File: config.mk
export PLATFORM = ihp-sg13g2
export DESIGN_NAME = sm83_alu_seq_control
export DESIGN_NICKNAME = d
export VERILOG_FILES = /design/src/rtl/sm83_alu_seq_pkg.sv /design/src/rtl/sm83_alu_seq_control_daa_digit.sv /design/src/rtl/sm83_alu_seq_control.sv
export SDC_FILE = /design/constraint.sdc
export NUM_CORES = 1
export LEC_CHECK = 0
export BUFFER_PORTS_ARGS = -buffer_cell sg13g2_buf_2
export CAP_MARGIN = 20
export CORE_UTILIZATION = 41
export DETAILED_ROUTE_END_ITERATION = 7
export GPL_TIMING_DRIVEN = 0
export MAX_ROUTING_LAYER = Metal4
export PLACE_DENSITY = 0.67
export SYNTH_ARGS = -nofsm -noshare
export SYNTH_HDL_FRONTEND = slang
export SYNTH_SLANG_ARGS = --single-unit
File: constraint.sdc
create_clock -name clk -period 1.1 [get_ports clk]
set_input_delay 0.055 -clock clk [delete_from_list [all_inputs] [get_ports clk]]
set_output_delay 0.055 -clock clk [all_outputs]
set_load 0.01 [all_outputs]
File: src/rtl/sm83_alu_seq_pkg.sv
// Shared types and constants for the SM83 ALU sequencing controller.
// Covers the FSM states, the BCD correction constants and the shift kinds selected by op543.
package sm83_alu_seq_pkg;

  typedef enum logic [1:0] {
    ST_IDLE  = 2'd0,
    ST_SHIFT = 2'd1,
    ST_DAA   = 2'd2,
    ST_DONE  = 2'd3
  } seq_state_e;

  localparam logic [4:0] BCD_MAX  = 5'd9;
  localparam logic [4:0] DAA_CORR = 5'd6;

  typedef enum logic [2:0] {
    SK_RLC = 3'd0,
    SK_RRC = 3'd1,
    SK_RL  = 3'd2,
    SK_RR  = 3'd3,
    SK_SLA = 3'd4,
    SK_SRA = 3'd5,
    SK_SLL = 3'd6,
    SK_SRL = 3'd7
  } shift_kind_e;

  // Bit shifted into the ALU for one step of the given shift kind.
  function automatic logic shift_in_sel(shift_kind_e kind, logic dbh, logic dbl, logic carry);
    logic res;
    case (kind)
      SK_RLC, SK_SRA: res = dbh;
      SK_RRC:         res = dbl;
      SK_RL, SK_RR:   res = carry;
      SK_SLL:         res = 1'b1;
      default:        res = 1'b0;
    endcase
    return res;
  endfunction

endpackage

File: src/rtl/sm83_alu_seq_control_daa_digit.sv
// One-nibble decimal adjust: adds or subtracts the 6 correction for a single BCD digit.
// The ripple out is the nibble carry into the next digit; corr reports the correction decision.
module sm83_daa_digit
  import sm83_alu_seq_pkg::*;
(
  input  logic       i_sub,
  input  logic [3:0] i_digit,
  input  logic       i_ripple,
  input  logic       i_dc,
  output logic [3:0] o_digit,
  output logic       o_ripple,
  output logic       o_corr
);

  logic [4:0] w_t;
  logic [4:0] w_sum;
  logic       w_corr;

  always_comb begin
    w_t    = {1'b0, i_digit} + {4'b0000, i_ripple};
    w_corr = i_dc | (w_t > BCD_MAX);
    w_sum  = 5'd0;
    if (i_sub) begin
      w_sum    = {1'b0, i_digit} - (i_dc ? DAA_CORR : 5'd0);
      o_ripple = 1'b0;
      o_corr   = i_dc;
    end else begin
      w_sum    = w_t + (w_corr ? DAA_CORR : 5'd0);
      o_ripple = w_sum[4];
      o_corr   = w_corr;
    end
    o_digit = w_sum[3:0];
  end

endmodule

File: src/rtl/sm83_alu_seq_control.sv
// Sequencing controller for the SM83 ALU: multi-step shift strobes, digit-serial DAA
// and the buffered branch condition, all in one clock domain.
module sm83_alu_seq_control
  import sm83_alu_seq_pkg::*;
#(
  parameter  int DIGITS    = 2,
  parameter  int SHIFT_MAX = 8,
  localparam int CW        = $clog2(SHIFT_MAX + 1),
  localparam int W         = 4 * DIGITS,
  localparam int IW        = (DIGITS > 1) ? $clog2(DIGITS) : 1
) (
  input  logic          clk,
  input  logic          reset_n,
  input  logic [2:0]    op543,
  input  logic          pri_carry,
  input  logic          shift_start,
  input  logic [CW-1:0] shift_count,
  input  logic          shift_dbh,
  input  logic          shift_dbl,
  output logic          shift_l,
  output logic          shift_r,
  output logic          shift_into_alu,
  output logic          shift_carry,
  input  logic          daa_start,
  input  logic          daa_sub,
  input  logic [W-1:0]  daa_value,
  input  logic [DIGITS-1:0] daa_dc,
  output logic [W-1:0]  daa_result,
  output logic          daa_carry_out,
  input  logic          cond_we,
  input  logic          zero,
  input  logic          carry,
  output logic          cond_result,
  output logic          busy,
  output logic          done
);

  seq_state_e        r_state;
  shift_kind_e       r_kind;
  logic [CW-1:0]     r_count;
  logic              r_carry;
  logic [W-1:0]      r_value;
  logic [DIGITS-1:0] r_dc;
  logic              r_sub;
  logic [IW-1:0]     r_idx;
  logic              r_ripple;
  logic [W-1:0]      r_acc;
  logic [W-1:0]      r_result;
  logic              r_daa_c;
  logic              r_cond;

  logic [3:0]        w_digit;
  logic [3:0]        w_dig_out;
  logic              w_rip_out;
  logic              w_corr_out;
  logic [W-1:0]      w_acc_merged;
  logic              w_last_digit;
  logic              w_shift_out;
  logic [CW-1:0]     w_count_clamped;

  assign w_digit         = r_value[r_idx*4 +: 4];
  assign w_last_digit    = (r_idx == IW'(DIGITS - 1));
  assign w_shift_out     = r_kind[0] ? shift_dbl : shift_dbh;
  assign w_count_clamped = (shift_count > CW'(SHIFT_MAX)) ? CW'(SHIFT_MAX) : shift_count;

  sm83_daa_digit u_digit (
    .i_sub    (r_sub),
    .i_digit  (w_digit),
    .i_ripple (r_ripple),
    .i_dc     (r_dc[r_idx]),
    .o_digit  (w_dig_out),
    .o_ripple (w_rip_out),
    .o_corr   (w_corr_out)
  );

  // Partial result with the digit being corrected this cycle folded in.
  always_comb begin
    w_acc_merged = r_acc;
    w_acc_merged[r_idx*4 +: 4] = w_dig_out;
  end

  always_ff @(posedge clk or negedge reset_n) begin
    if (!reset_n) begin
      r_state  <= ST_IDLE;
      r_kind   <= SK_RLC;
      r_count  <= '0;
      r_carry  <= 1'b0;
      r_value  <= '0;
      r_dc     <= '0;
      r_sub    <= 1'b0;
      r_idx    <= '0;
      r_ripple <= 1'b0;
      r_acc    <= '0;
      r_result <= '0;
      r_daa_c  <= 1'b0;
    end else begin
      case (r_state)
        ST_IDLE: begin
          if (daa_start) begin
            r_value  <= daa_value;
            r_dc     <= daa_dc;
            r_sub    <= daa_sub;
            r_idx    <= '0;
            r_ripple <= 1'b0;
            r_acc    <= '0;
            r_state  <= ST_DAA;
          end else if (shift_start) begin
            r_kind  <= shift_kind_e'(op543);
            r_carry <= pri_carry;
            r_count <= w_count_clamped;
            r_state <= (shift_count == '0) ? ST_DONE : ST_SHIFT;
          end
        end
        ST_SHIFT: begin
          r_carry <= w_shift_out;
          r_count <= r_count - CW'(1);
          if (r_count == CW'(1)) r_state <= ST_DONE;
        end
        ST_DAA: begin
          r_acc    <= w_acc_merged;
          r_ripple <= w_rip_out;
          r_idx    <= r_idx + IW'(1);
          if (w_last_digit) begin
            r_result <= w_acc_merged;
            r_daa_c  <= w_corr_out;
            r_state  <= ST_DONE;
          end
        end
        ST_DONE: r_state <= ST_IDLE;
        default: r_state <= ST_IDLE;
      endcase
    end
  end

  always_ff @(posedge clk or negedge reset_n) begin
    if (!reset_n) begin
      r_cond <= 1'b0;
    end else if (cond_we) begin
      case (op543[1:0])
        2'd0:    r_cond <= ~zero;
        2'd1:    r_cond <= zero;
        2'd2:    r_cond <= ~carry;
        default: r_cond <= carry;
      endcase
    end
  end

  assign shift_l        = (r_state == ST_SHIFT) & ~r_kind[0];
  assign shift_r        = (r_state == ST_SHIFT) & r_kind[0];
  assign shift_into_alu = (r_state == ST_SHIFT) & shift_in_sel(r_kind, shift_dbh, shift_dbl, r_carry);
  assign shift_carry    = r_carry;
  assign daa_result     = r_result;
  assign daa_carry_out  = r_daa_c;
  assign cond_result    = r_cond;
  assign busy           = (r_state == ST_SHIFT) | (r_state == ST_DAA);
  assign done           = (r_state == ST_DONE);

endmodule
## Yosys cells after proc, flatten, opt, wreduce, memory -nomap -nowiden

Index checks and enable logic that the tools add are counted.

| cells by class | value |
|---|---|
| $add $sub $neg | 6 |
| $lt $le $gt $ge | 3 |
| equality and inequality tests | 17 |
| shift-type cells | 3 |
| multiplexer cells | 29 |
| bitwise logic cells | 9 |
| reduce and logical (&&, ||, !) cells | 14 |

Operator list:

| operator | number |
|---|---|
| negator 3 -> 34 bit | 1 |
| variable shift 4 x 34 -> 8 bit (first input constant) | 1 |
| indexed part select 4 x 34 -> 8 bit | 1 |
| two-way mux 4 bit | 4 |
| one-hot mux 8 bit (2 select lines) | 1 |
| two-way mux 2 bit | 5 |
| inequality test 2 bit (second input constant) | 5 |
| AND reduction 3 bit | 3 |
| bitwise mux 8 bit | 1 |
| two-way mux 1 bit | 8 |
| two-way mux 8 bit | 1 |
| one-hot mux 2 bit (4 select lines) | 1 |
| one-hot mux 4 bit (2 select lines) | 1 |
| indexed part select 8 x 4 -> 4 bit | 1 |
| equality test 2 bit (second input constant) | 3 |
| equality test 3 x 2 -> 1 bit (second input constant) | 2 |
| equality test 3 bit (second input constant) | 2 |
| two-way mux 3 bit | 2 |
| one-hot mux 1 bit (2 select lines) | 3 |
| AND reduction 2 bit | 3 |
| adder 4 x 1 -> 5 bit | 1 |
| adder 5 x 3 -> 5 bit | 1 |
| greater-than comparator 5 x 4 -> 1 bit (second input constant) | 1 |
| equality test 2 x 1 -> 1 bit (second input constant) | 2 |
| other kinds (18) | 27 |

| word-level totals | value |
|---|---|
| register bits after elaboration | 41 |
| input bits | 28 |
| output and inout port bits | 16 |
| word-level logic and storage cells | 94 |

## Depth between registers and ports, before layout

Gate-level depths: netlist of the first run.

| depth | value |
|---|---|
| word-level depth | 10 |
| gate-level depth with buffers | 7 |
| depth with buffers taken out | 5 |

## By module

From an unflattened synthesis of the first run, not the netlist that was laid out.

| second synthesis, totals | value |
|---|---|
| cells, all modules | 213 |
| area total of the unflattened synthesis | 3,942.4 µm² |

By module, submodules not included:

| module | instances | cells each | area each (µm²) | sequential area each (µm²) |
|---|---|---|---|---|
| sm83_alu_seq_control | 1 | 163 | 3,329.2 | 1,812.6 |
| sm83_daa_digit | 1 | 50 | 613.2 | 0.0 |

## Worst setup path before layout of the first run

OpenSTA, ideal clock, no wires.

| timing path | value |
|---|---|
| kind | register to register |
| start point | register r_idx |
| end point | register r_result[6] (netlist: daa_result[6]) |
| library setup time | 128 ps |
| data arrival time | 898 ps |
| required time | 972 ps |
| setup slack | 74 ps |
| stages on the path, launching flop included | 7 |
| buffers on the path | 1 |
| period minus slack after synthesis | 1,026 ps |
| cells stage by stage | dfrbpq_1 buf_16 mux2_2 nor2_2 nor3_1 or4_1 a22oi_1 |

| on the way | value |
|---|---|
| word-level cells in the longest chain between the ends | 9 |
| elaborated cells between the ends (all ways) | 16 |
| classes of those cells | add/sub: 4; order compare: 1; shift: 3; mux: 6; bitwise: 1; reduce/logical: 1 |

Ends and longest elaborated chain:

| item | RTL line | text |
|---|---|---|
| from (decl) | sm83_alu_seq_control.sv:45 | `logic [IW-1:0] r_idx;` |
| from (signal assigned) | sm83_alu_seq_control.sv:122 | `r_idx <= r_idx + IW'(1);` |
| indexed part select 8 x 4 -> 4 bit | sm83_alu_seq_control.sv:61 | `assign w_digit = r_value[r_idx*4 +: 4];` |
| adder 4 x 1 -> 5 bit | sm83_alu_seq_control_daa_digit.sv:20 | `w_t = {1'b0, i_digit} + {4'b0000, i_ripple};` |
| greater-than comparator 5 x 4 -> 1 bit | sm83_alu_seq_control_daa_digit.sv:21 | `w_corr = i_dc \| (w_t > BCD_MAX);` |
| bitwise OR 1 bit | sm83_alu_seq_control_daa_digit.sv:21 |  |
| two-way mux 3 bit | sm83_alu_seq_control_daa_digit.sv:28 | `w_sum = w_t + (w_corr ? DAA_CORR : 5'd0);` |
| adder 5 x 3 -> 5 bit | sm83_alu_seq_control_daa_digit.sv:28 |  |
| two-way mux 4 bit | sm83_alu_seq_control_daa_digit.sv:23 | `if (i_sub) begin` |
| indexed part select 4 x 34 -> 8 bit | sm83_alu_seq_control.sv:79 | `w_acc_merged[r_idx*4 +: 4] = w_dig_out;` |
| bitwise mux 8 bit | sm83_alu_seq_control.sv:79 |  |
| to (signal assigned) | sm83_alu_seq_control.sv:124 | `r_result <= w_acc_merged;` |
| to (decl) | sm83_alu_seq_control.sv:48 | `logic [W-1:0] r_result;` |

Several ways; a longest one is shown, not always the timed one. The select of a mux whose other input is x is not followed.
A chain may end at the register's enable or synchronous reset.

## Worst setup path in the final report of the first run

| timing path | value |
|---|---|
| start point | register r_idx |
| end point | register r_result[7] (netlist: daa_result[7]) |

The elaborated chain is that of the path after synthesis.

==> results of run 1 <==
-- cells in the mapped netlist (2+ instances only) --
| cell | instances | share of area [%] |
|---|---|---|
| and2_1 | 6 | 1.4 |
| mux2_2 | 2 | 1.0 |
| a21oi_1 | 13 | 3.0 |
| xor2_1 | 6 | 2.2 |
| nand3_1 | 3 | 0.69 |
| nand2b_1 | 7 | 1.6 |
| dfrbpq_1 | 38 | 47 |
| nor2_1 | 15 | 2.8 |
| nor2b_1 | 10 | 2.3 |
| a221oi_1 | 5 | 1.8 |
| nor3_1 | 8 | 1.8 |
| o21ai_1 | 18 | 4.1 |
| inv_1 | 13 | 1.8 |
| a21o_1 | 2 | 0.64 |
| and3_1 | 2 | 0.64 |
| nand4_1 | 2 | 0.55 |
| buf_2 | 7 | 1.6 |
| mux2_1 | 24 | 11 |
| a22oi_1 | 17 | 4.7 |
| or2_1 | 4 | 0.92 |
| buf_1 | 3 | 0.55 |
| or4_1 | 2 | 0.73 |
| nor4_1 | 2 | 0.55 |
| nand2_1 | 19 | 3.5 |
-- worst paths after layout --
path,endpoint,from,depth (start not counted)
setup / recovery,daa_result[7]$_DFFE_PN0P_,r_idx$_DFFE_PN0P_,6
hold / removal,r_value[2]$_DFFE_PN0P_,daa_value[2],2
setup reg to reg,daa_result[7]$_DFFE_PN0P_,r_idx$_DFFE_PN0P_,6
hold reg to reg,daa_result[4]$_DFFE_PN0P_,daa_result[4]$_DFFE_PN0P_,2
max in group asynchronous,daa_result[4]$_DFFE_PN0P_,reset_n,3
min in group asynchronous,r_acc[2]$_DFFE_PN0P_,reset_n,2
-- sequential cells by signal (all words and copies together), names as in the netlist --
name,cells
cond_result,1
daa_carry_out,1
daa_result,8
r_acc,5
r_count,4
r_dc,2
r_idx,1
r_kind,3
r_ripple,1
r_state,2
r_sub,1
r_value,8
shift_carry,1
-- timing repair --
item / CTS / global route
hold endpoints to repair: 1 / 5
gates cloned: 0 / 0
setup buffers: 8 / 7
resized for setup: 24 / 17
setup endpoints to repair: 28 / 20
pin swaps: 10 / 21
hold buffers: 1 / 5
-- layer usage --
layer   part of all wire [%]  vias up  track usage (%)
Metal2                    54      903             15.0
Metal5                     0        -                -
Metal4                   2.6        0            0.212
Metal1                     -     1038                -
Metal3                    43       48             9.52
-- logic make-up (layout without fill, tap and decap cells) --
group           after synthesis  in the layout  share of synthesized area, %
buf+inv                      25            113                          5.46
xor+xnor                      7              7                          2.57
compound gates               55             55                          14.2
mux                          26             26                          12.0
flops                        38             38                          47.1
simple gates                 84             84                          18.7
-- cell usage in the layout, fill, tap and decap left out, drive strengths merged --
master and count:
xor2 6, buf 92, xnor2 1, a22oi 17, dfrbpq 38, a21o 2, nor2b 10, nand3 3
inv 15, or2 4, nor2 16, and3 2, nand2 20, nor4 2, and2 6, nand4 2
or4 2, mux2 26, nand2b 8, dlygate4sd3 6, nand3b 1, a21oi 13, a221oi 5, o21ai 18
nor3 8
-- worst max-delay path, delay by kind of cell, from the launching register on --
family                 cells  cell delay (ps)
AO/OA/AOI/OAI              3              360
flip-flops                 1              200
multiplexers               1              220
buffers and inverters      1               90
AND/OR/NAND/NOR            1              100
-- final cells by class --
type,instances,share of cell area (%)
Clock inverter,2,0.221
Multi-Input combinational cell,172,39.2
Buffer,9,2.10
Timing Repair Buffer,80,16.6
Inverter,13,1.43
Sequential cell,38,37.9
Clock buffer,9,2.65
-- power by group --
part	switching [µW]	internal (µW)	total (µW)
combinational	1430	1560	3000
sequential	362	2800	3160
clock	323	305	629
total	2120	4670	6790
-- per-stage QoR --
step / total power [µW] / setup TNS (ps)
2_1_floorplan: 5030 / 0
3_3_place_gp: 5650 / -4.16
3_5_place_dp: 5810 / -5220
4_1_cts: 6590 / 0
5_1_grt: 7210 / -160
6_report: 6790 / -7.48
==> impl_metrics.toml, run 1 <==
[cells_and_area]
drive_gt1_share_pct = 28.8
regArea_um2 = 1870
fillers = 516
multi_input_area_um2 = 1930
final_cells = 323
antenna_cells = 0
nets = 351
fin_area_um2 = 4940
final_util_pct = 53.3
syn2layout_area_growth_pct = 24.7

[detailed_routing]
wire_per_inst_um = 24.1
first_iter_violations = 107
wl_metal2_um = 4210
routed_wl_um = 7770
metal3_length_um = 3360
dr.pass1.iters = 4
drtAntennaViolNets = 0
viasPerCell = 6.16
num_vias = 1989
drc_errors = 0
metal4_length_um = 204

[grt]
grt_first_pass_wirelength_um = 12000
grt_pass1_vias = 1942
globalRouteOverflowTotal = 0
grt_usage_pct = 8.38
antenna_found_initial = 0
grt_max_degree = 9

[placement]
dpl_worst_slack_ps = -348
placed_cells = 294
post_dp_cell_area_um2 = 4460
port_buffers = 43
gp_congestion = 0.583
dp_hpwl_um = 5860

[sta]
drv_fanout = 0
setup_ws_ps = -5.44
setup_viol = 2
slew_headroom_pct = 90.9
finalCritPeriodShare_pct = 100
slew_violations = 0
finalHoldViolCount = 0
rsz0062_at_grt = "yes"
fmax_mhz = 905
clock-skew-final_ps = 9.39
hold_slack_ps = 13.5
fin_crit_ps = 1110
tightest_slew_ps = 227

[floorplan]
dieHeight_um = 133
coreArea_um2 = 9250
nWellTaps = 0
io_pins = 44
dieArea_um2 = 17800
rows = 25
start_util_pct = 42.8
dieWidth_um = 133

[synthesis]
netlist_area_um2 = 3960
avgSynthCellArea_um2 = 16.8
synth-seq-cells = 38
synth_flop_cell = "dfrbpq_1"
yosysWarnings = 1
synth_cell_types = 31
synthCells = 235
yosysSeqAreaShare_pct = 47.1
syn_nets = 263

[setup_path]
cp-start-kind = "register"
rrSetupSlack_ps = -5
path_cells = "buf_8 -> mux2_2 -> and2_1 -> a221oi_1 -> a221oi_1 -> a22oi_1"
crit_path_max_incr_delay_ps = 220
cpMostUsedCell = "a221oi_1"
cp-end-kind = "register"
criticalPathCategory = "reg -> reg"
cp.required_ps = 1200
cp_data_arrival_time_ps = 1200
cp_max_fo = 8
crit_slowest_cell = "mux2_2"

[pwr]
p_leak_uw = 0.302
power_density_nw_per_um2 = 1380
vdd_drop_max_uv = 9150

[hold_path]
hold_path.class = "in -> reg"

[cts]
clk_pin_slew_ps = 50
cts.sinks = 38
clock-root-buffer = "buf_4"
cts_max_path_buffers = 2
htreeDepth = 3
clock_latency_ps = 230
cts_made_buffers = 9
cts_tree = "done"

[run_status]
violations = "negative setup slack"
status = "finished with violations"

[flow_run]
max_cap_viol_count = 0
Power figures use the tool's default switching activity.
==> run 2, diff against run 1 <==
--- a/config.mk
+++ b/config.mk
@@ -12,6 +12,7 @@
 export GPL_TIMING_DRIVEN = 0
 export MAX_ROUTING_LAYER = Metal4
 export PLACE_DENSITY = 0.67
+export SKIP_LAST_GASP = 1
 export SYNTH_ARGS = -nofsm -noshare
 export SYNTH_HDL_FRONTEND = slang
 export SYNTH_SLANG_ARGS = --single-unit
==> run 2 against run 1 <==
Net effect: the flow still finishes with violations (negative setup slack); first-iteration DRC count grew 14%; non-clock buffer count is the same; largest cell class unchanged; maximum frequency shrank 1.3%; clock power is essentially flat; core utilization is the same; global-route usage is essentially flat; clock skew shrank 0.79 ps; die area is the same; combinational power is essentially flat; wire length grew 1.3%; hold slack is essentially flat; total power is essentially flat.
==> impl_metrics.toml, run 2 (synthesis results as in run 1) <==
[run_status]
status = "finished with violations"
violations = "negative setup slack"

[floorplan]
dieHeight_um = 133
nWellTaps = 0
rows = 25
start_util_pct = 42.8
io_pins = 44
coreArea_um2 = 9250
dieWidth_um = 133
dieArea_um2 = 17800

[sta]
slew_headroom_pct = 90.8
finalCritPeriodShare_pct = 102
clock-skew-final_ps = 8.60
tightest_slew_ps = 231
rsz0062_at_grt = "yes"
finalHoldViolCount = 0
setup_viol = 2
fmax_mhz = 893
finalSetupTns_ps = -36.2
drv_fanout = 0
hold_slack_ps = 13.6
fin_crit_ps = 1120
setup_ws_ps = -19.7
slew_violations = 0

[setup_path]
critPathTopFamily = "compound AO/OA/AOI/OAI gates"
cp-end-kind = "register"
path_buf_inv = 1
cp_data_arrival_time_ps = 1210
cp-start-kind = "register"
criticalPathCategory = "reg -> reg"
cp_max_fo = 8
crit_slowest_cell = "mux2_2"
cp.required_ps = 1190
cpMostUsedCell = "a221oi_1"
path_cells = "buf_8 -> mux2_2 -> and2_1 -> a221oi_1 -> a221oi_1 -> a22oi_1"
crit_path_max_incr_delay_ps = 220

[detailed_routing]
first_iter_violations = 122
wire_per_inst_um = 24.4
routed_wl_um = 7870
drc_errors = 0
num_vias = 2023
viasPerCell = 6.26
drtAntennaViolNets = 0
dr.pass1.iters = 4

[cts]
htreeDepth = 3
cts_made_buffers = 9
cts.sinks = 38
cts_max_path_buffers = 2
clock_latency_ps = 230
cts_tree = "done"
clk_pin_slew_ps = 50
clock-root-buffer = "buf_4"

[pwr]
vdd_drop_max_uv = 9180
p_leak_uw = 0.301
power_density_nw_per_um2 = 1380
power_uw = 6790

[hold_path]
hold_path.class = "in -> reg"

[placement]
dpl_worst_slack_ps = -348
port_buffers = 43
placed_cells = 294
dp_hpwl_um = 5860
gp_congestion = 0.583

[grt]
grt_first_pass_wirelength_um = 12000
antenna_found_initial = 0
grt_usage_pct = 8.39
grt_max_degree = 9
globalRouteOverflowTotal = 0
grt_pass1_vias = 1941

[cells_and_area]
drive_gt1_share_pct = 28.8
layout_common_cells = "buf_2 (50), dfrbpq_1 (34), mux2_1 (24)"
final_cells = 323
nets = 351
syn2layout_area_growth_pct = 24.7
layout_commonest_cell = "buf_2"
antenna_cells = 0

[flow_run]
max_cap_viol_count = 0
-- run 2: metal layers --
layer,vias up,global-route usage [%],wire (µm)
Metal5,-,-,0
Metal4,0,0.212,310
Metal3,73,9.52,3370
Metal2,909,15.1,4190
Metal1,1041,-,-
-- run 2: layout make-up --
cell class / instances / area, µm²
Buffer: 9 / 103
Clock buffer: 9 / 131
Clock inverter: 2 / 10.9
Fill cell: 518 / 4320
Inverter: 13 / 70.8
Multi-Input combinational cell: 172 / 1930
Sequential cell: 38 / 1870
Timing Repair Buffer: 80 / 818
-- run 2: worst paths after layout --
kind	end	depth (start not counted)	slack [ps]	start
setup / recovery	daa_result[7]$_DFFE_PN0P_	6	-20	r_idx$_DFFE_PN0P_
hold / removal	r_value[7]$_DFFE_PN0P_	2	10	daa_value[7]
setup reg to reg	daa_result[7]$_DFFE_PN0P_	6	-20	r_idx$_DFFE_PN0P_
hold reg to reg	daa_result[4]$_DFFE_PN0P_	2	290	daa_result[4]$_DFFE_PN0P_
max in group asynchronous	daa_result[4]$_DFFE_PN0P_	3	610	reset_n
min in group asynchronous	r_acc[2]$_DFFE_PN0P_	2	150	reset_n
-- run 2: report_power, final --
group	total (µW)	switching, µW	internal, µW
sequential	3160	363	2800
clock	627	321	305
combinational	3000	1440	1560
total	6790	2120	4670
-- run 2: timing repair --
action                                 CTS  global route
gates cloned                             0             0
gates resized for setup                 23            18
endpoints found under the hold margin    1             5
setup buffers                            8             7
hold buffers                             1             5
pin swaps                               10            18
setup endpoints to repair               28            20
-- run 2: worst register-to-register path: stages, from the launching register on --
cell and delay, ps:
dfrbpq_2 200, buf_8 90, mux2_2 220, and2_1 100
a221oi_1 140, a221oi_1 140, a22oi_1 100
-- run 2: per-stage QoR --
| step | util, % | cell area (µm²) |
|---|---|---|
| floorplan | - | 3960 |
| global placement | 47.0 | 4350 |
| detailed placement | 48.2 | 4460 |
| CTS | 50.9 | 4710 |
| global route | 53.3 | 4940 |
| finish | 53.3 | 4940 |
==> run 3, diff against run 2 <==
--- a/config.mk
+++ b/config.mk
@@ -7,11 +7,11 @@
 export LEC_CHECK = 0
 export BUFFER_PORTS_ARGS = -buffer_cell sg13g2_buf_2
 export CAP_MARGIN = 20
-export CORE_UTILIZATION = 41
+export CORE_UTILIZATION = 33
 export DETAILED_ROUTE_END_ITERATION = 7
 export GPL_TIMING_DRIVEN = 0
 export MAX_ROUTING_LAYER = Metal4
-export PLACE_DENSITY = 0.67
+export PLACE_DENSITY = 0.56
 export SKIP_LAST_GASP = 1
 export SYNTH_ARGS = -nofsm -noshare
 export SYNTH_HDL_FRONTEND = slang
==> run 3 against run 2 <==
Net effect: the flow still finishes with violations (negative setup slack); sequential power barely moved; global-route usage fell by 1.1 points; core utilization fell by 11 points; design area fell by 0.63%; setup slack got worse by 1.2 ps; final cell count fell by 0.62%; critical path type unchanged; critical endpoint unchanged; largest cell class unchanged.
==> impl_metrics.toml, run 3 (synthesis results as in run 1) <==
[detailed_routing]
drc_errors = 0
dr.pass1.iters = 4
wire_per_inst_um = 24.6
first_iter_violations = 104
routed_wl_um = 7910
viasPerCell = 5.96
num_vias = 1914
drtAntennaViolNets = 0

[sta]
clock-skew-final_ps = 12.1
rsz0062_at_grt = "yes"
hold_slack_ps = 22.3
slew_violations = 0
finalSetupTns_ps = -46.6
fmax_mhz = 892
tightest_slew_ps = 224
slew_headroom_pct = 91.1
drv_fanout = 0
finalHoldViolCount = 0
setup_viol = 4
finalCritPeriodShare_pct = 102
fin_crit_ps = 1120
setup_ws_ps = -20.9

[placement]
port_buffers = 43
dp_hpwl_um = 6100
dpl_worst_slack_ps = -371
gp_congestion = 0.592

[pwr]
vdd_drop_max_uv = 15600
p_clk_share_pct = 9.2
p_sw_uw = 2080
comb_power_share_pct = 43.9
seqPwrFrac_pct = 46.9
power_density_nw_per_um2 = 1370
p_leak_uw = 0.438
switching_share_pct = 31.0
power_uw = 6730
p_int_uw = 4640

[flow_run]
max_cap_viol_count = 0

[grt]
grt_max_degree = 9
antenna_found_initial = 0
globalRouteOverflowTotal = 0
grt_first_pass_wirelength_um = 12500
grt_usage_pct = 7.33
grt_pass1_vias = 2045

[floorplan]
coreArea_um2 = 11500
io_pins = 44
start_util_pct = 34.3
rows = 28
dieArea_um2 = 20900
dieWidth_um = 145
dieHeight_um = 145
nWellTaps = 0

[cts]
cts_made_buffers = 9
cts_tree = "done"
clock-root-buffer = "buf_4"
cts.sinks = 38
htreeDepth = 3
clock_latency_ps = 230
clk_pin_slew_ps = 40
cts_max_path_buffers = 2

[setup_path]
cp-start-kind = "register"
crit_slowest_cell = "mux2_2"
cp.depth = 6
critPathTopFamily = "compound AO/OA/AOI/OAI gates"
cp-end-kind = "register"
cp_max_fo = 8
cpMostUsedCell = "a221oi_1"
cp_data_arrival_time_ps = 1210
path_buf_inv = 1
cp.required_ps = 1190
crit_path_max_incr_delay_ps = 210
path_cells = "buf_8 -> mux2_2 -> and2_1 -> a221oi_1 -> a221oi_1 -> a22oi_1"
criticalPathCategory = "reg -> reg"
rr_worst_depth = 6

[cells_and_area]
layout_common_cells = "buf_2 (54), dfrbpq_1 (35), mux2_1 (24)"
layout_commonest_cell = "buf_2"
syn2layout_area_growth_pct = 23.9
nets = 349
antenna_cells = 0
drive_gt1_share_pct = 28.0

[run_status]
status = "finished with violations"
violations = "negative setup slack"

[hold_path]
hold_path.class = "in -> reg"
hold_path_depth = 2
## run 3: cell types whose count changed in the layout (fill, tap and decap cells not counted)
cell / change
buf_1: -5
buf_2: +4
buf_4: -3
dlygate4sd3_1: +2
nor3_1: +2
nor3_2: -2
dfrbpq_1: +1
dfrbpq_2: -1
nor2b_1: +1
nor2b_2: -1
## run 3: power by group through the flow
stage	combinational, µW	sequential [µW]	clock (µW)
after global placement	2570	3130	0
after global routing	3260	3240	691
after CTS	2800	3120	643
after detailed placement	2690	3140	0
after floorplan	1940	3080	0
final	2950	3150	622
## run 3: metrics by stage
step / area, µm² / std cells / util, %
detailed placement: 4460 / 294 / 38.7
global route: 4900 / 321 / 42.5
global placement: 4350 / 278 / 37.7
finish: 4900 / 321 / 42.5
CTS: 4690 / 313 / 40.7
floorplan: 3960 / 235 / -
## run 3: final timing paths
check                      slack [ps]                   endpoint                 startpoint
hold reg to reg                   280  daa_result[4]$_DFFE_PN0P_  daa_result[4]$_DFFE_PN0P_
setup reg to reg                  -20  daa_result[7]$_DFFE_PN0P_          r_idx$_DFFE_PN0P_
max in group asynchronous         580     r_value[0]$_DFFE_PN0P_                    reset_n
min in group asynchronous         180       r_acc[1]$_DFFE_PN0P_                    reset_n
hold / removal                     20          r_sub$_DFFE_PN0P_                    daa_sub
setup / recovery                  -20  daa_result[7]$_DFFE_PN0P_          r_idx$_DFFE_PN0P_
## run 3: per-layer routing
layer   up-vias  routed length (µm)  track usage, %
Metal5        -                   0               -
Metal2      847                4180            13.5
Metal1     1029                   -               -
Metal4        0                 230               0
Metal3       38                3500            8.20
## run 3: layout make-up
cell class / instances / area, µm²
Sequential cell: 38 / 1870
Fill cell: 740 / 6630
Clock inverter: 2 / 10.9
Inverter: 13 / 70.8
Buffer: 10 / 92.5
Timing Repair Buffer: 77 / 818
Multi-Input combinational cell: 172 / 1910
Clock buffer: 9 / 131
## run 3: repair_timing
item | CTS | global route
pin swaps | 8 | 14
resized for setup | 17 | 20
endpoints found under the setup margin | 31 | 22
hold endpoints to repair | 1 | 7
hold buffers | 1 | 7
setup buffers | 8 | 2
